===== config.mk =====
export PLATFORM = ihp-sg13g2
export DESIGN_NAME = ws2812_shift_register
export DESIGN_NICKNAME = d
export VERILOG_FILES = /design/src/rtl/ws2812_shift_register.sv
export SDC_FILE = /design/constraint.sdc
export NUM_CORES = 1
export LEC_CHECK = 0
export BUFFER_PORTS_ARGS = -buffer_cell sg13g2_buf_2
export CORE_ASPECT_RATIO = 0.8
export CORE_MARGIN = 22
export CORE_UTILIZATION = 54
export CTS_CLUSTER_DIAMETER = 30
export DETAILED_ROUTE_END_ITERATION = 10
export HOLD_SLACK_MARGIN = 0.05
export PLACE_DENSITY = 0.85
export SLEW_MARGIN = 25
export SYNTH_ARGS = -nofsm -noshare
export SYNTH_HDL_FRONTEND = slang
export SYNTH_SLANG_ARGS = --single-unit

===== constraint.sdc =====
create_clock -name clk -period 0.8 [get_ports clk]
set_input_delay 0.16 -clock clk [delete_from_list [all_inputs] [get_ports clk]]
set_output_delay 0.16 -clock clk [all_outputs]
set_load 0.02 [all_outputs]

===== src/rtl/ws2812_shift_register.sv =====
// ws2812_shift_register: rotating parallel-load / serial-out register holding one WS2812B
// frame segment (WIDTH bits). Define SHREG_FRAME_DONE_EN to add the registered frameDone pulse.
module ws2812_shift_register #(
    parameter int WIDTH = 96,
    parameter int CNT_W = 7
) (
    input  logic             clk,
    input  logic             reset,
    input  logic             loadRegister,
    input  logic [WIDTH-1:0] loadValue,
    input  logic             genDone,
`ifdef SHREG_FRAME_DONE_EN
    output logic             frameDone,
`endif
    output logic             registerBit
);

    logic [WIDTH-1:0] sr_r;

    // Data register: reset beats load beats advance; advancing rotates so no bit is ever lost.
    always_ff @(posedge clk) begin
        if (reset == 1'b0) begin
            sr_r <= '0;
        end else if (loadRegister == 1'b1) begin
            sr_r <= loadValue;
        end else if (genDone == 1'b1) begin
            sr_r <= {sr_r[WIDTH-2:0], sr_r[WIDTH-1]};
        end else begin
            sr_r <= sr_r;
        end
    end

    assign registerBit = sr_r[WIDTH-1];

`ifdef SHREG_FRAME_DONE_EN
    localparam logic [CNT_W-1:0] CNT_LAST = CNT_W'(WIDTH - 1);

    logic [CNT_W-1:0] cnt_r;
    logic             frame_done_r;

    // Advance counter and one-cycle pulse after the advance that wraps cnt back to zero.
    always_ff @(posedge clk) begin
        if (reset == 1'b0) begin
            cnt_r        <= '0;
            frame_done_r <= 1'b0;
        end else if (loadRegister == 1'b1) begin
            cnt_r        <= '0;
            frame_done_r <= 1'b0;
        end else if (genDone == 1'b1) begin
            if (cnt_r == CNT_LAST) begin
                cnt_r        <= '0;
                frame_done_r <= 1'b1;
            end else begin
                cnt_r        <= cnt_r + CNT_W'(1);
                frame_done_r <= 1'b0;
            end
        end else begin
            cnt_r        <= cnt_r;
            frame_done_r <= 1'b0;
        end
    end

    assign frameDone = frame_done_r;
`endif

endmodule


Yosys cells after proc, flatten, opt, wreduce, memory -nomap -nowiden
Index checks and enable logic that the tools add are counted.
{"block": "totals", "out_inout_bits": 1, "elab_cells": 4, "inputBits": 100, "regBits": 96}
{"block": "op_classes", "muxes": 2, "n_reduce_logical": 1}
{"op": "96-bit 2-to-1 mux", "n": 2}
{"op": "2-bit nonzero test", "n": 1}

Depth between registers and ports, before layout
Gate-level depths: netlist of run 1.
{"block": "depth", "word_depth": 2, "ltp_mapped": 6}

Least setup slack after synthesis of run 1
Ideal clock, no wire load.
{"block": "synth_timing", "kind": "in2reg", "startpoint": "input port genDone", "endpoint": "register sr_r[13]", "cell_stages": 5, "path_buffers": 3, "path_slack_ps": 126, "arrival_ps": 547, "cell_sequence": "buf_16 buf_16 buf_8 o21ai_1 a21oi_2"}
{"block": "synth_via", "elab_chain_len": 1}
{"element": "from (decl)", "line": "11", "rtl": "input logic genDone,"}
{"element": "2-bit nonzero test (no line)"}
{"element": "to (signal assigned)", "line": "25", "rtl": "sr_r <= loadValue;"}
{"element": "to (signal assigned)", "line": "27", "rtl": "sr_r <= {sr_r[WIDTH-2:0], sr_r[WIDTH-1]};"}
{"element": "to (signal assigned)", "line": "29", "rtl": "sr_r <= sr_r;"}
{"element": "to (decl)", "line": "18", "rtl": "logic [WIDTH-1:0] sr_r;"}
Every way passes these cells.
A chain may end at the register's enable or synchronous reset.

Final worst setup path of run 1
{"block": "layout_timing", "startpoint": "register sr_r[95]", "endpoint": "output port registerBit"}
{"element": "to (decl)", "line": "15", "rtl": "output logic registerBit"}
No word-level cell between the ends.

==> flow_summary.json, run 1 <==
{
  "status": "complete, but fails checks",
  "violations": "max-fanout violations",
  "dr.first_iter.drc_count": 193,
  "io-pin-count": 101,
  "grtUsagemetal4_pct": 0.1997,
  "cp_top_family": "flip-flops",
  "fin_crit_ps": 737.5,
  "synth_top_flop_cell": "dfrbpq_1",
  "drv_fanout": 1,
  "design_area_um2": 13290,
  "core-area_um2": 18700,
  "yosys.area_share.xor_xnor_pct": 0,
  "clkLatencyLatePin_ps": 290,
  "p_leak_nw": 462.3,
  "nNetsFinal": 914,
  "clkTransAtPathRegs_ps": 30,
  "area_delta_synth_final_pct": 28.38,
  "seq_area_frac_synth_pct": 45.43,
  "place_ws_ps": -157.7,
  "tightest_slew_ps": 185.7,
  "final_util_pct": 71.08,
  "row_count": 32,
  "grt_max_degree": 17,
  "crit_fanout": 3,
  "cp_cell_sequence": "buf_8",
  "cts_setup_buffers": 0,
  "final-hold-violation-count": 0,
  "fin_skew_ps": 4.037,
  "cts.sinks": 96,
  "cp_data_required_time_ps": 640,
  "cts-htree-levels": 4,
  "regMostFlops": "sr_r",
  "syn_avg_cell_area_um2": 19.31,
  "fin_hold_ws_ps": 69.87,
  "drc": 0,
  "antenna_cells": 0,
  "slew_viol_final": 0,
  "peakVddDrop_mv": 30.98,
  "power.total_mw": 13.01,
  "cts_made_buffers": 17,
  "taps": 0,
  "grt_pass1_wl_mm": 30.59,
  "gp_congestion": 0.5298,
  "die_area_um2": 33360,
  "portBuffers": 100,
  "drt_first_pass_iters": 4,
  "synth_compound_area_share_pct": 29.45,
  "synth.top_cells.by_area": "dfrbpq_1 (45%), o21ai_1 (17%), nand2b_2 (13%)",
  "crit_type": "flip-flop to primary output",
  "fillers": 835,
  "grt-busiest-layer": "Metal2",
  "yosys.area.top_type": "dfrbpq_1",
  "cts_tree": "done",
  "drive_gt1_share_pct": 44.58,
  "viasPerCell": 5.553,
  "maxSlewHeadroom_pct": 92.59,
  "grt_use_metal2_pct": 22.55,
  "hold_path_class": "input port to flip-flop",
  "critPathArrivalTime_ps": 580,
  "grtUsagemetal3_pct": 10.54,
  "netlist_instances": 536,
  "routedWlPerCell_um": 24.24,
  "synth.most_common_cell": "o21ai_1",
  "multi_input_area_um2": 4409,
  "yosysWarnings": 1,
  "antenna_found_initial": 0,
  "ys_seq_elements": 96,
  "netlist.area_leader.share_pct": 45.43,
  "largestRegisters": "sr_r: 96 flops",
  "finalWorstSetupSlack_ps": 62.54,
  "crit_slowest_cell": "dfrbpq_2",
  "synthSimpleGateAreaFrac_pct": 13.15,
  "start_util_pct": 55.37,
  "root_buffer": "buf_8",
  "path_buf_inv": 1,
  "cpPeakStageDelay_ps": 200,
  "end_kind": "primary output",
  "wl_mm": 19.68,
  "rsz0062_at_grt": "no",
  "ys_types": 12,
  "dpl-instance-area_um2": 12490,
  "muxShareOfSynthArea_pct": 0,
  "largest_reg_flops": 96,
  "final_antenna_net_count": 0,
  "overflow": 0,
  "synth_comb_area_leader": "compound AO/OA/AOI/OAI gates",
  "seq_area_um2": 4705,
  "finalSetupViolCount": 0,
  "synth_commonest_cells": "o21ai_1 (192), dfrbpq_1 (96), nand2b_2 (90)",
  "clock.fmax_mhz": 1356,
  "cp-start-kind": "flip-flop",
  "maxCapViolCount": 0,
  "die_x_um": 198.8,
  "num_vias": 4509,
  "power_density_nw_per_um2": 979.2,
  "dpl.hpwl_mm": 15.49,
  "synth.cell_area_um2": 10350,
  "die_y_um": 167.8,
  "grt_usage_pct": 7.971,
  "clockBufferDepth": 2,
  "grt_pass1_vias": 4641,
  "fin_crit_sh_pct": 92.18
}
area by class of cell:
| cell class | instances | share of cell area, % |
|---|---|---|
| Clock buffer | 17 | 5.639 |
| Sequential cell | 96 | 35.40 |
| Inverter | 1 | 0.08192 |
| Timing Repair Buffer | 218 | 20.45 |
| Tie cell | 96 | 5.243 |
| Multi-Input combinational cell | 384 | 33.18 |
where the power goes:
group | internal [mW] | switching [mW]
registers | 6.88 | 0.119
logic | 0.852 | 0.748
clock network | 2.99 | 1.43
total | 10.7 | 2.29
logic make-up (layout without fill, tap and decap cells):
kind of cell           count (synthesis)  count (layout)
AO/OA/AOI/OAI                        288             288
buffers and inverters                 55             236
flip-flops                            96              96
other                                  1              96
AND/OR/NAND/NOR                       96              96
repair_timing:
action                     in CTS  in global routing
hold endpoints to repair        2                  0
hold buffers                    2                  0
resized for setup               0                  2
setup endpoints to repair       0                  1
per-layer routing:
metal | wire, um | up-vias | share of wire, %
Metal1 | - | 2413 | -
Metal2 | 11920 | 1984 | 61
Metal3 | 7169 | 112 | 36
Metal4 | 593 | 0 | 3.0
Metal5 | 0 | - | 0
metrics by stage:
step	setup TNS, ps	std cells
after floorplan	0	631
after global placement	-1711	792
after detailed placement	-3643	793
after CTS	0	812
after global routing	0	812
final	0	812
path summary, 6_finish.rpt:
check	from	cells past startpoint	slack (ps)	to
max	sr_r[95]$_SDFFE_PN0P_	1	60	registerBit
min	loadValue[10]	3	70	sr_r[10]$_SDFFE_PN0P_
max reg2reg	sr_r[42]$_SDFFE_PN0P_	3	210	sr_r[43]$_SDFFE_PN0P_
min reg2reg	sr_r[11]$_SDFFE_PN0P_	2	360	sr_r[11]$_SDFFE_PN0P_
cells in the final DEF (no fill, tap or decap), drive strengths merged:
master,n
nand2b,96
dlygate4sd3,2
tiehi,96
o21ai,192
a21oi,96
inv,1
buf,233
dfrbpq,96
(Power assumes the default switching activity.)
==> run 2, diff against run 1 <==
--- a/config.mk
+++ b/config.mk
@@ -5,9 +5,10 @@
 export SDC_FILE = /design/constraint.sdc
 export NUM_CORES = 1
 export LEC_CHECK = 0
+export ABC_AREA = 1
 export BUFFER_PORTS_ARGS = -buffer_cell sg13g2_buf_2
 export CORE_ASPECT_RATIO = 0.8
-export CORE_MARGIN = 22
+export CORE_MARGIN = 20
 export CORE_UTILIZATION = 54
 export CTS_CLUSTER_DIAMETER = 30
 export DETAILED_ROUTE_END_ITERATION = 10
==> flow_summary.json, run 2 <==
{
  "status": "complete, but fails checks",
  "violations": "max-fanout violations",
  "slew_viol_final": 0,
  "core-area_um2": 18870,
  "cts-htree-levels": 4,
  "dpl-instance-area_um2": 12740,
  "cp_top_family": "flip-flops",
  "regToRegSetupSlack_ps": 210,
  "crit_type": "flip-flop to primary output",
  "drv_fanout": 1,
  "synth_commonest_cells": "nand2_1 (252), nor2b_1 (150), dfrbpq_1 (96)",
  "final_antenna_net_count": 0,
  "finalSetupViolCount": 0,
  "clockBufferDepth": 2,
  "hold_path_class": "input port to flip-flop",
  "clkTransAtPathRegs_ps": 30,
  "maxSlewHeadroom_pct": 93.11,
  "overflow": 0,
  "crit_fanout": 3,
  "grt_max_degree": 17,
  "netlist_instances": 730,
  "yosysWarnings": 1,
  "regMostFlops": "sr_r",
  "routedWlPerCell_um": 19.37,
  "nNetsFinal": 1092,
  "row_count": 32,
  "cts_tree": "done",
  "drive_gt1_share_pct": 26.97,
  "cts_setup_buffers": 0,
  "final-hold-violation-count": 0,
  "crit_slowest_cell": "dfrbpq_2",
  "clkLatencyLatePin_ps": 300,
  "gp_congestion": 0.5191,
  "path_buf_inv": 1,
  "syn_avg_cell_area_um2": 14.46,
  "drt-metal2-wl_mm": 10.72,
  "maxCapViolCount": 0,
  "tns_ps": 0,
  "critPathArrivalTime_ps": 570,
  "cp_cell_sequence": "buf_8",
  "die_area_um2": 32400,
  "dpl.hpwl_mm": 15.17,
  "wl_metal4_um": 381,
  "synth.most_common_cell": "nand2_1",
  "cts_made_buffers": 17,
  "power_density_nw_per_um2": 930.0,
  "fin_skew_ps": 6.348,
  "cts_resized": 0,
  "grt_pass1_vias": 5276,
  "area_delta_synth_final_pct": 27.95,
  "yosys.area.top_type": "dfrbpq_1",
  "design_area_um2": 13500,
  "fin_cells": 990,
  "clock.fmax_mhz": 1362,
  "root_buffer": "buf_8",
  "num_vias": 4930,
  "start_util_pct": 55.93,
  "end_kind": "primary output",
  "most-common-layout-cells": "nand2_1 (252), nor2b_1 (149), buf_2 (131), tiehi (96), dfrbpq_1 (95)",
  "p_leak_nw": 428.1,
  "ys_types": 17,
  "taps": 0,
  "grt_pass1_wl_mm": 31.56,
  "tightest_slew_ps": 172.7,
  "antenna_found_initial": 0,
  "dr.first_iter.drc_count": 184,
  "antenna_cells": 0,
  "grt_usage_pct": 8.374,
  "die_x_um": 196.3,
  "power.total_mw": 12.56,
  "synth.top_cells.by_area": "dfrbpq_1 (45%), nand2_1 (17%), nor2b_1 (13%)",
  "io-pin-count": 101,
  "ys_seq_elements": 96,
  "synth_top_flop_cell": "dfrbpq_1",
  "rsz0062_at_grt": "no",
  "final_util_pct": 71.57,
  "drt_first_pass_iters": 4,
  "wl_mm": 19.18,
  "ctsHoldBuffers": 0,
  "place_inst": 973,
  "routed-wl-metal3_mm": 8.077,
  "cp-start-kind": "flip-flop",
  "fin_crit_ps": 734.0,
  "die_y_um": 165.0,
  "peakVddDrop_mv": 22.99,
  "final_common_cell": "nand2_1",
  "synth.cell_area_um2": 10550,
  "largest_reg_flops": 96,
  "portBuffers": 100,
  "netlist.area_leader.share_pct": 44.56,
  "fin_crit_sh_pct": 91.75,
  "cpPeakStageDelay_ps": 200,
  "seq_area_frac_synth_pct": 44.56,
  "largestRegisters": "sr_r: 96 flops",
  "cts.sinks": 96,
  "drc": 0,
  "cp_data_required_time_ps": 640,
  "viasPerCell": 4.980
}
==> run 2: cell count changes in the layout (fill, tap and decap cells not counted), moves of 9 or more <==
cell      before  now
a21oi_1       16    2
buf_2        122  131
nand2b_2      90    0
buf_1         43   32
nor2b_2        0   39
a21oi_2       80    0
nand2_2        0   38
nand3_1        0   94
nor2b_1        0  149
nand2_1        0  252
o21ai_1      192    0
==> run 2: routing by layer <==
layer / up-vias / share of wire (%) / GRT usage, %
Metal5: - / 0 / 0
Metal4: 0 / 2.0 / 0
Metal3: 57 / 42 / 12.49
Metal2: 2101 / 56 / 22.33
Metal1: 2772 / - / -
==> run 2: kinds of logic after synthesis <==
kind of cell	Yosys count	share of synthesized area, %
buffers and inverters	56	8.131
other	1	0.06876
AND/OR/NAND/NOR	575	47.07
flip-flops	96	44.56
AO/OA/AOI/OAI	2	0.1719
==> run 2: cell type report <==
cell class | instances | area, um^2
sequential | 96 | 4705
multi-input combinational | 577 | 4990
inverter | 2 | 16.33
timing repair buffer | 202 | 2348
tie | 96 | 696.7
fill | 932 | 5365
clock buffer | 17 | 749.3
==> run 2: worst reg2reg max path, stage delays in order, from the launching register on <==
cell	delay (ps)
dfrbpq_1	200
nand3_1	130
nand2_1	60
nor2b_1	40
nor2b_2	40
==> run 2: final timing paths <==
check,start,depth (start not counted),to
worst max-delay path,sr_r[95]$_SDFFE_PN0P_,1,registerBit
worst min register to register,sr_r[94]$_SDFFE_PN0P_,2,sr_r[94]$_SDFFE_PN0P_
worst max register to register,sr_r[81]$_SDFFE_PN0P_,4,sr_r[82]$_SDFFE_PN0P_
worst min-delay path,reset,2,sr_r[21]$_SDFFE_PN0P_
==> run 2: power breakdown <==
part | internal [mW] | switching (mW)
clock | 2.99 | 1.40
combinational | 0.681 | 0.587
sequential | 6.81 | 0.0983
==> run 2: per-stage QoR <==
step                      hold WS (ps)  worst slack [ps]
after global routing             78.34             29.77
after floorplan                  277.6            -4.472
after CTS                        76.61             13.08
after global placement           290.5            -141.7
after detailed placement         304.2            -170.8
final                            94.60             66.03
==> run 3, diff against run 2 <==
--- a/config.mk
+++ b/config.mk
@@ -9,11 +9,11 @@
 export BUFFER_PORTS_ARGS = -buffer_cell sg13g2_buf_2
 export CORE_ASPECT_RATIO = 0.8
 export CORE_MARGIN = 20
-export CORE_UTILIZATION = 54
+export CORE_UTILIZATION = 25
 export CTS_CLUSTER_DIAMETER = 30
 export DETAILED_ROUTE_END_ITERATION = 10
 export HOLD_SLACK_MARGIN = 0.05
-export PLACE_DENSITY = 0.85
+export PLACE_DENSITY = 0.48
 export SLEW_MARGIN = 25
 export SYNTH_ARGS = -nofsm -noshare
 export SYNTH_HDL_FRONTEND = slang
==> constraint.sdc (replaced) <==
create_clock -name clk -period 0.9 [get_ports clk]
set_input_delay 0.18 -clock clk [delete_from_list [all_inputs] [get_ports clk]]
set_output_delay 0.18 -clock clk [all_outputs]
set_load 0.02 [all_outputs]
==> flow_summary.json, run 3 (synthesized netlist as in run 2, its figures left out) <==
{
  "status": "complete, but fails checks",
  "violations": "max-fanout violations",
  "dpl-instance-area_um2": 12600,
  "start_util_pct": 25.89,
  "crit_slowest_cell": "dfrbpq_2",
  "largestRegisters": "sr_r: 96 flops",
  "hold_path_class": "input port to flip-flop",
  "grt_pass1_vias": 5286,
  "maxSlewHeadroom_pct": 93.11,
  "dpl.hpwl_mm": 16.81,
  "drt_first_pass_iters": 4,
  "tightest_slew_ps": 172.7,
  "gp_congestion": 0.4933,
  "grt_usage_pct": 4.848,
  "cp-endpoint": "registerBit",
  "r2r-start": "sr_r[84]$_SDFFE_PN0P_",
  "regMostFlops": "sr_r",
  "wl_metal4_um": 30,
  "grt_pass1_wl_mm": 34.08,
  "antenna_cells": 0,
  "cp_cell_sequence": "buf_2",
  "cp-start-kind": "flip-flop",
  "cts_tree": "done",
  "cts_setup_buffers": 0,
  "crit_fanout": 3,
  "clockBufferDepth": 2,
  "root_buffer": "buf_8",
  "end_kind": "primary output",
  "fin_skew_ps": 2.677,
  "die_y_um": 223.8,
  "cp_data_required_time_ps": 720,
  "regToRegSetupSlack_ps": 340,
  "clock.fmax_mhz": 1264,
  "die_area_um2": 60360,
  "cp.depth": 1,
  "p_leak_nw": 1774,
  "core-area_um2": 40760,
  "cts.sinks": 96,
  "path_buf_inv": 1,
  "power_density_nw_per_um2": 840.3,
  "viasPerCell": 4.780,
  "io-pin-count": 101,
  "fin_crit_ps": 791.1,
  "drive_gt1_share_pct": 25.81,
  "routed-wl-metal3_mm": 9.512,
  "maxCapViolCount": 0,
  "r2r_cells": 4,
  "portBuffers": 100,
  "routedWlPerCell_um": 21.46,
  "wl_mm": 21.11,
  "cp_top_family": "flip-flops",
  "cts_made_buffers": 17,
  "final_common_cell": "nand2_1",
  "cpPeakStageDelay_ps": 200,
  "final-hold-violation-count": 0,
  "ctsHoldBuffers": 0,
  "largest_reg_flops": 96,
  "design_area_um2": 13350,
  "startpoint": "sr_r[95]$_SDFFE_PN0P_",
  "drv_fanout": 1,
  "peakVddDrop_mv": 19.93,
  "fillers": 2788,
  "rr_endpoint": "sr_r[85]$_SDFFE_PN0P_",
  "taps": 0,
  "row_count": 47,
  "grt_max_degree": 17,
  "overflow": 0,
  "final_antenna_net_count": 0,
  "cts-htree-levels": 4,
  "area_delta_synth_final_pct": 26.49,
  "dr.first_iter.drc_count": 116,
  "antenna_found_initial": 0,
  "fin_crit_sh_pct": 87.90,
  "rsz0062_at_grt": "no",
  "slew_viol_final": 0,
  "place_inst": 967,
  "finalSetupViolCount": 0,
  "nNetsFinal": 1086,
  "fin_cells": 984,
  "most-common-layout-cells": "nand2_1 (252), nor2b_1 (150), buf_2 (122), tiehi (96), dfrbpq_1 (95)",
  "num_vias": 4704,
  "clkTransAtPathRegs_ps": 30,
  "critPathArrivalTime_ps": 610,
  "die_x_um": 269.7,
  "drt-metal2-wl_mm": 11.57,
  "clkLatencyLatePin_ps": 300,
  "drc": 0,
  "crit_type": "flip-flop to primary output"
}
==> run 3: changes by cell type in the layout (fill, tap and decap cells not counted), sizes merged <==
cell / previous run / this run
buf: 219 / 213
==> run 3: cell type report <==
class,instances,area [um^2],area share (%)
tie cells,96,696.7,5.219
repair buffers,196,2197,16.46
flip-flops and latches,96,4705,35.24
inverters,2,16.33,0.1223
clock buffers,17,749.3,5.613
multi-input cells,577,4986,37.35
==> run 3: through the flow <==
stage / hold WS [ps] / setup TNS (ps) / total power, mW / worst slack [ps] / util (%)
final: 138.5 / 0 / 11.22 / 108.9 / 32.75
after global routing: 124.9 / 0 / 11.67 / 46.28 / 32.75
after detailed placement: 296.1 / -8375 / 7.291 / -140.7 / 30.91
after global placement: 292.1 / -5780 / 7.290 / -118.3 / 30.91
after CTS: 108.6 / 0 / 11.38 / 36.40 / 32.75
after floorplan: 277.6 / 0 / 6.881 / 71.40 / -
==> run 3: report_power, final <==
part | switching [mW] | internal [mW]
Clock | 1.33 | 2.66
Combinational | 0.515 | 0.575
Sequential | 0.0827 | 6.05
Total | 1.93 | 9.28
==> run 3: worst min path at each step <==
stage                                       end                   from  depth (start not counted)
after floorplan           sr_r[92]$_SDFFE_PN0P_  sr_r[92]$_SDFFE_PN0P_                          2
after global placement    sr_r[94]$_SDFFE_PN0P_  sr_r[94]$_SDFFE_PN0P_                          2
after detailed placement  sr_r[94]$_SDFFE_PN0P_  sr_r[94]$_SDFFE_PN0P_                          2
after CTS                 sr_r[23]$_SDFFE_PN0P_          loadValue[23]                          5
after global routing      sr_r[22]$_SDFFE_PN0P_          loadValue[22]                          5
final                     sr_r[23]$_SDFFE_PN0P_          loadValue[23]                          5
==> run 3: routing by layer <==
| layer | GRT usage [%] | vias up | part of all wire (%) |
|---|---|---|---|
| Metal4 | 0 | 0 | 0.14 |
| Metal5 | 0 | - | 0 |
| Metal3 | 8.190 | 4 | 45 |
| Metal2 | 11.52 | 1943 | 55 |
| Metal1 | - | 2757 | - |
==> run 3: what timing repair did <==
action | 4_1_cts | 5_1_grt
setup endpoints to repair | 0 | 1
resized for setup | 0 | 1
hold endpoints to repair | 0 | 0
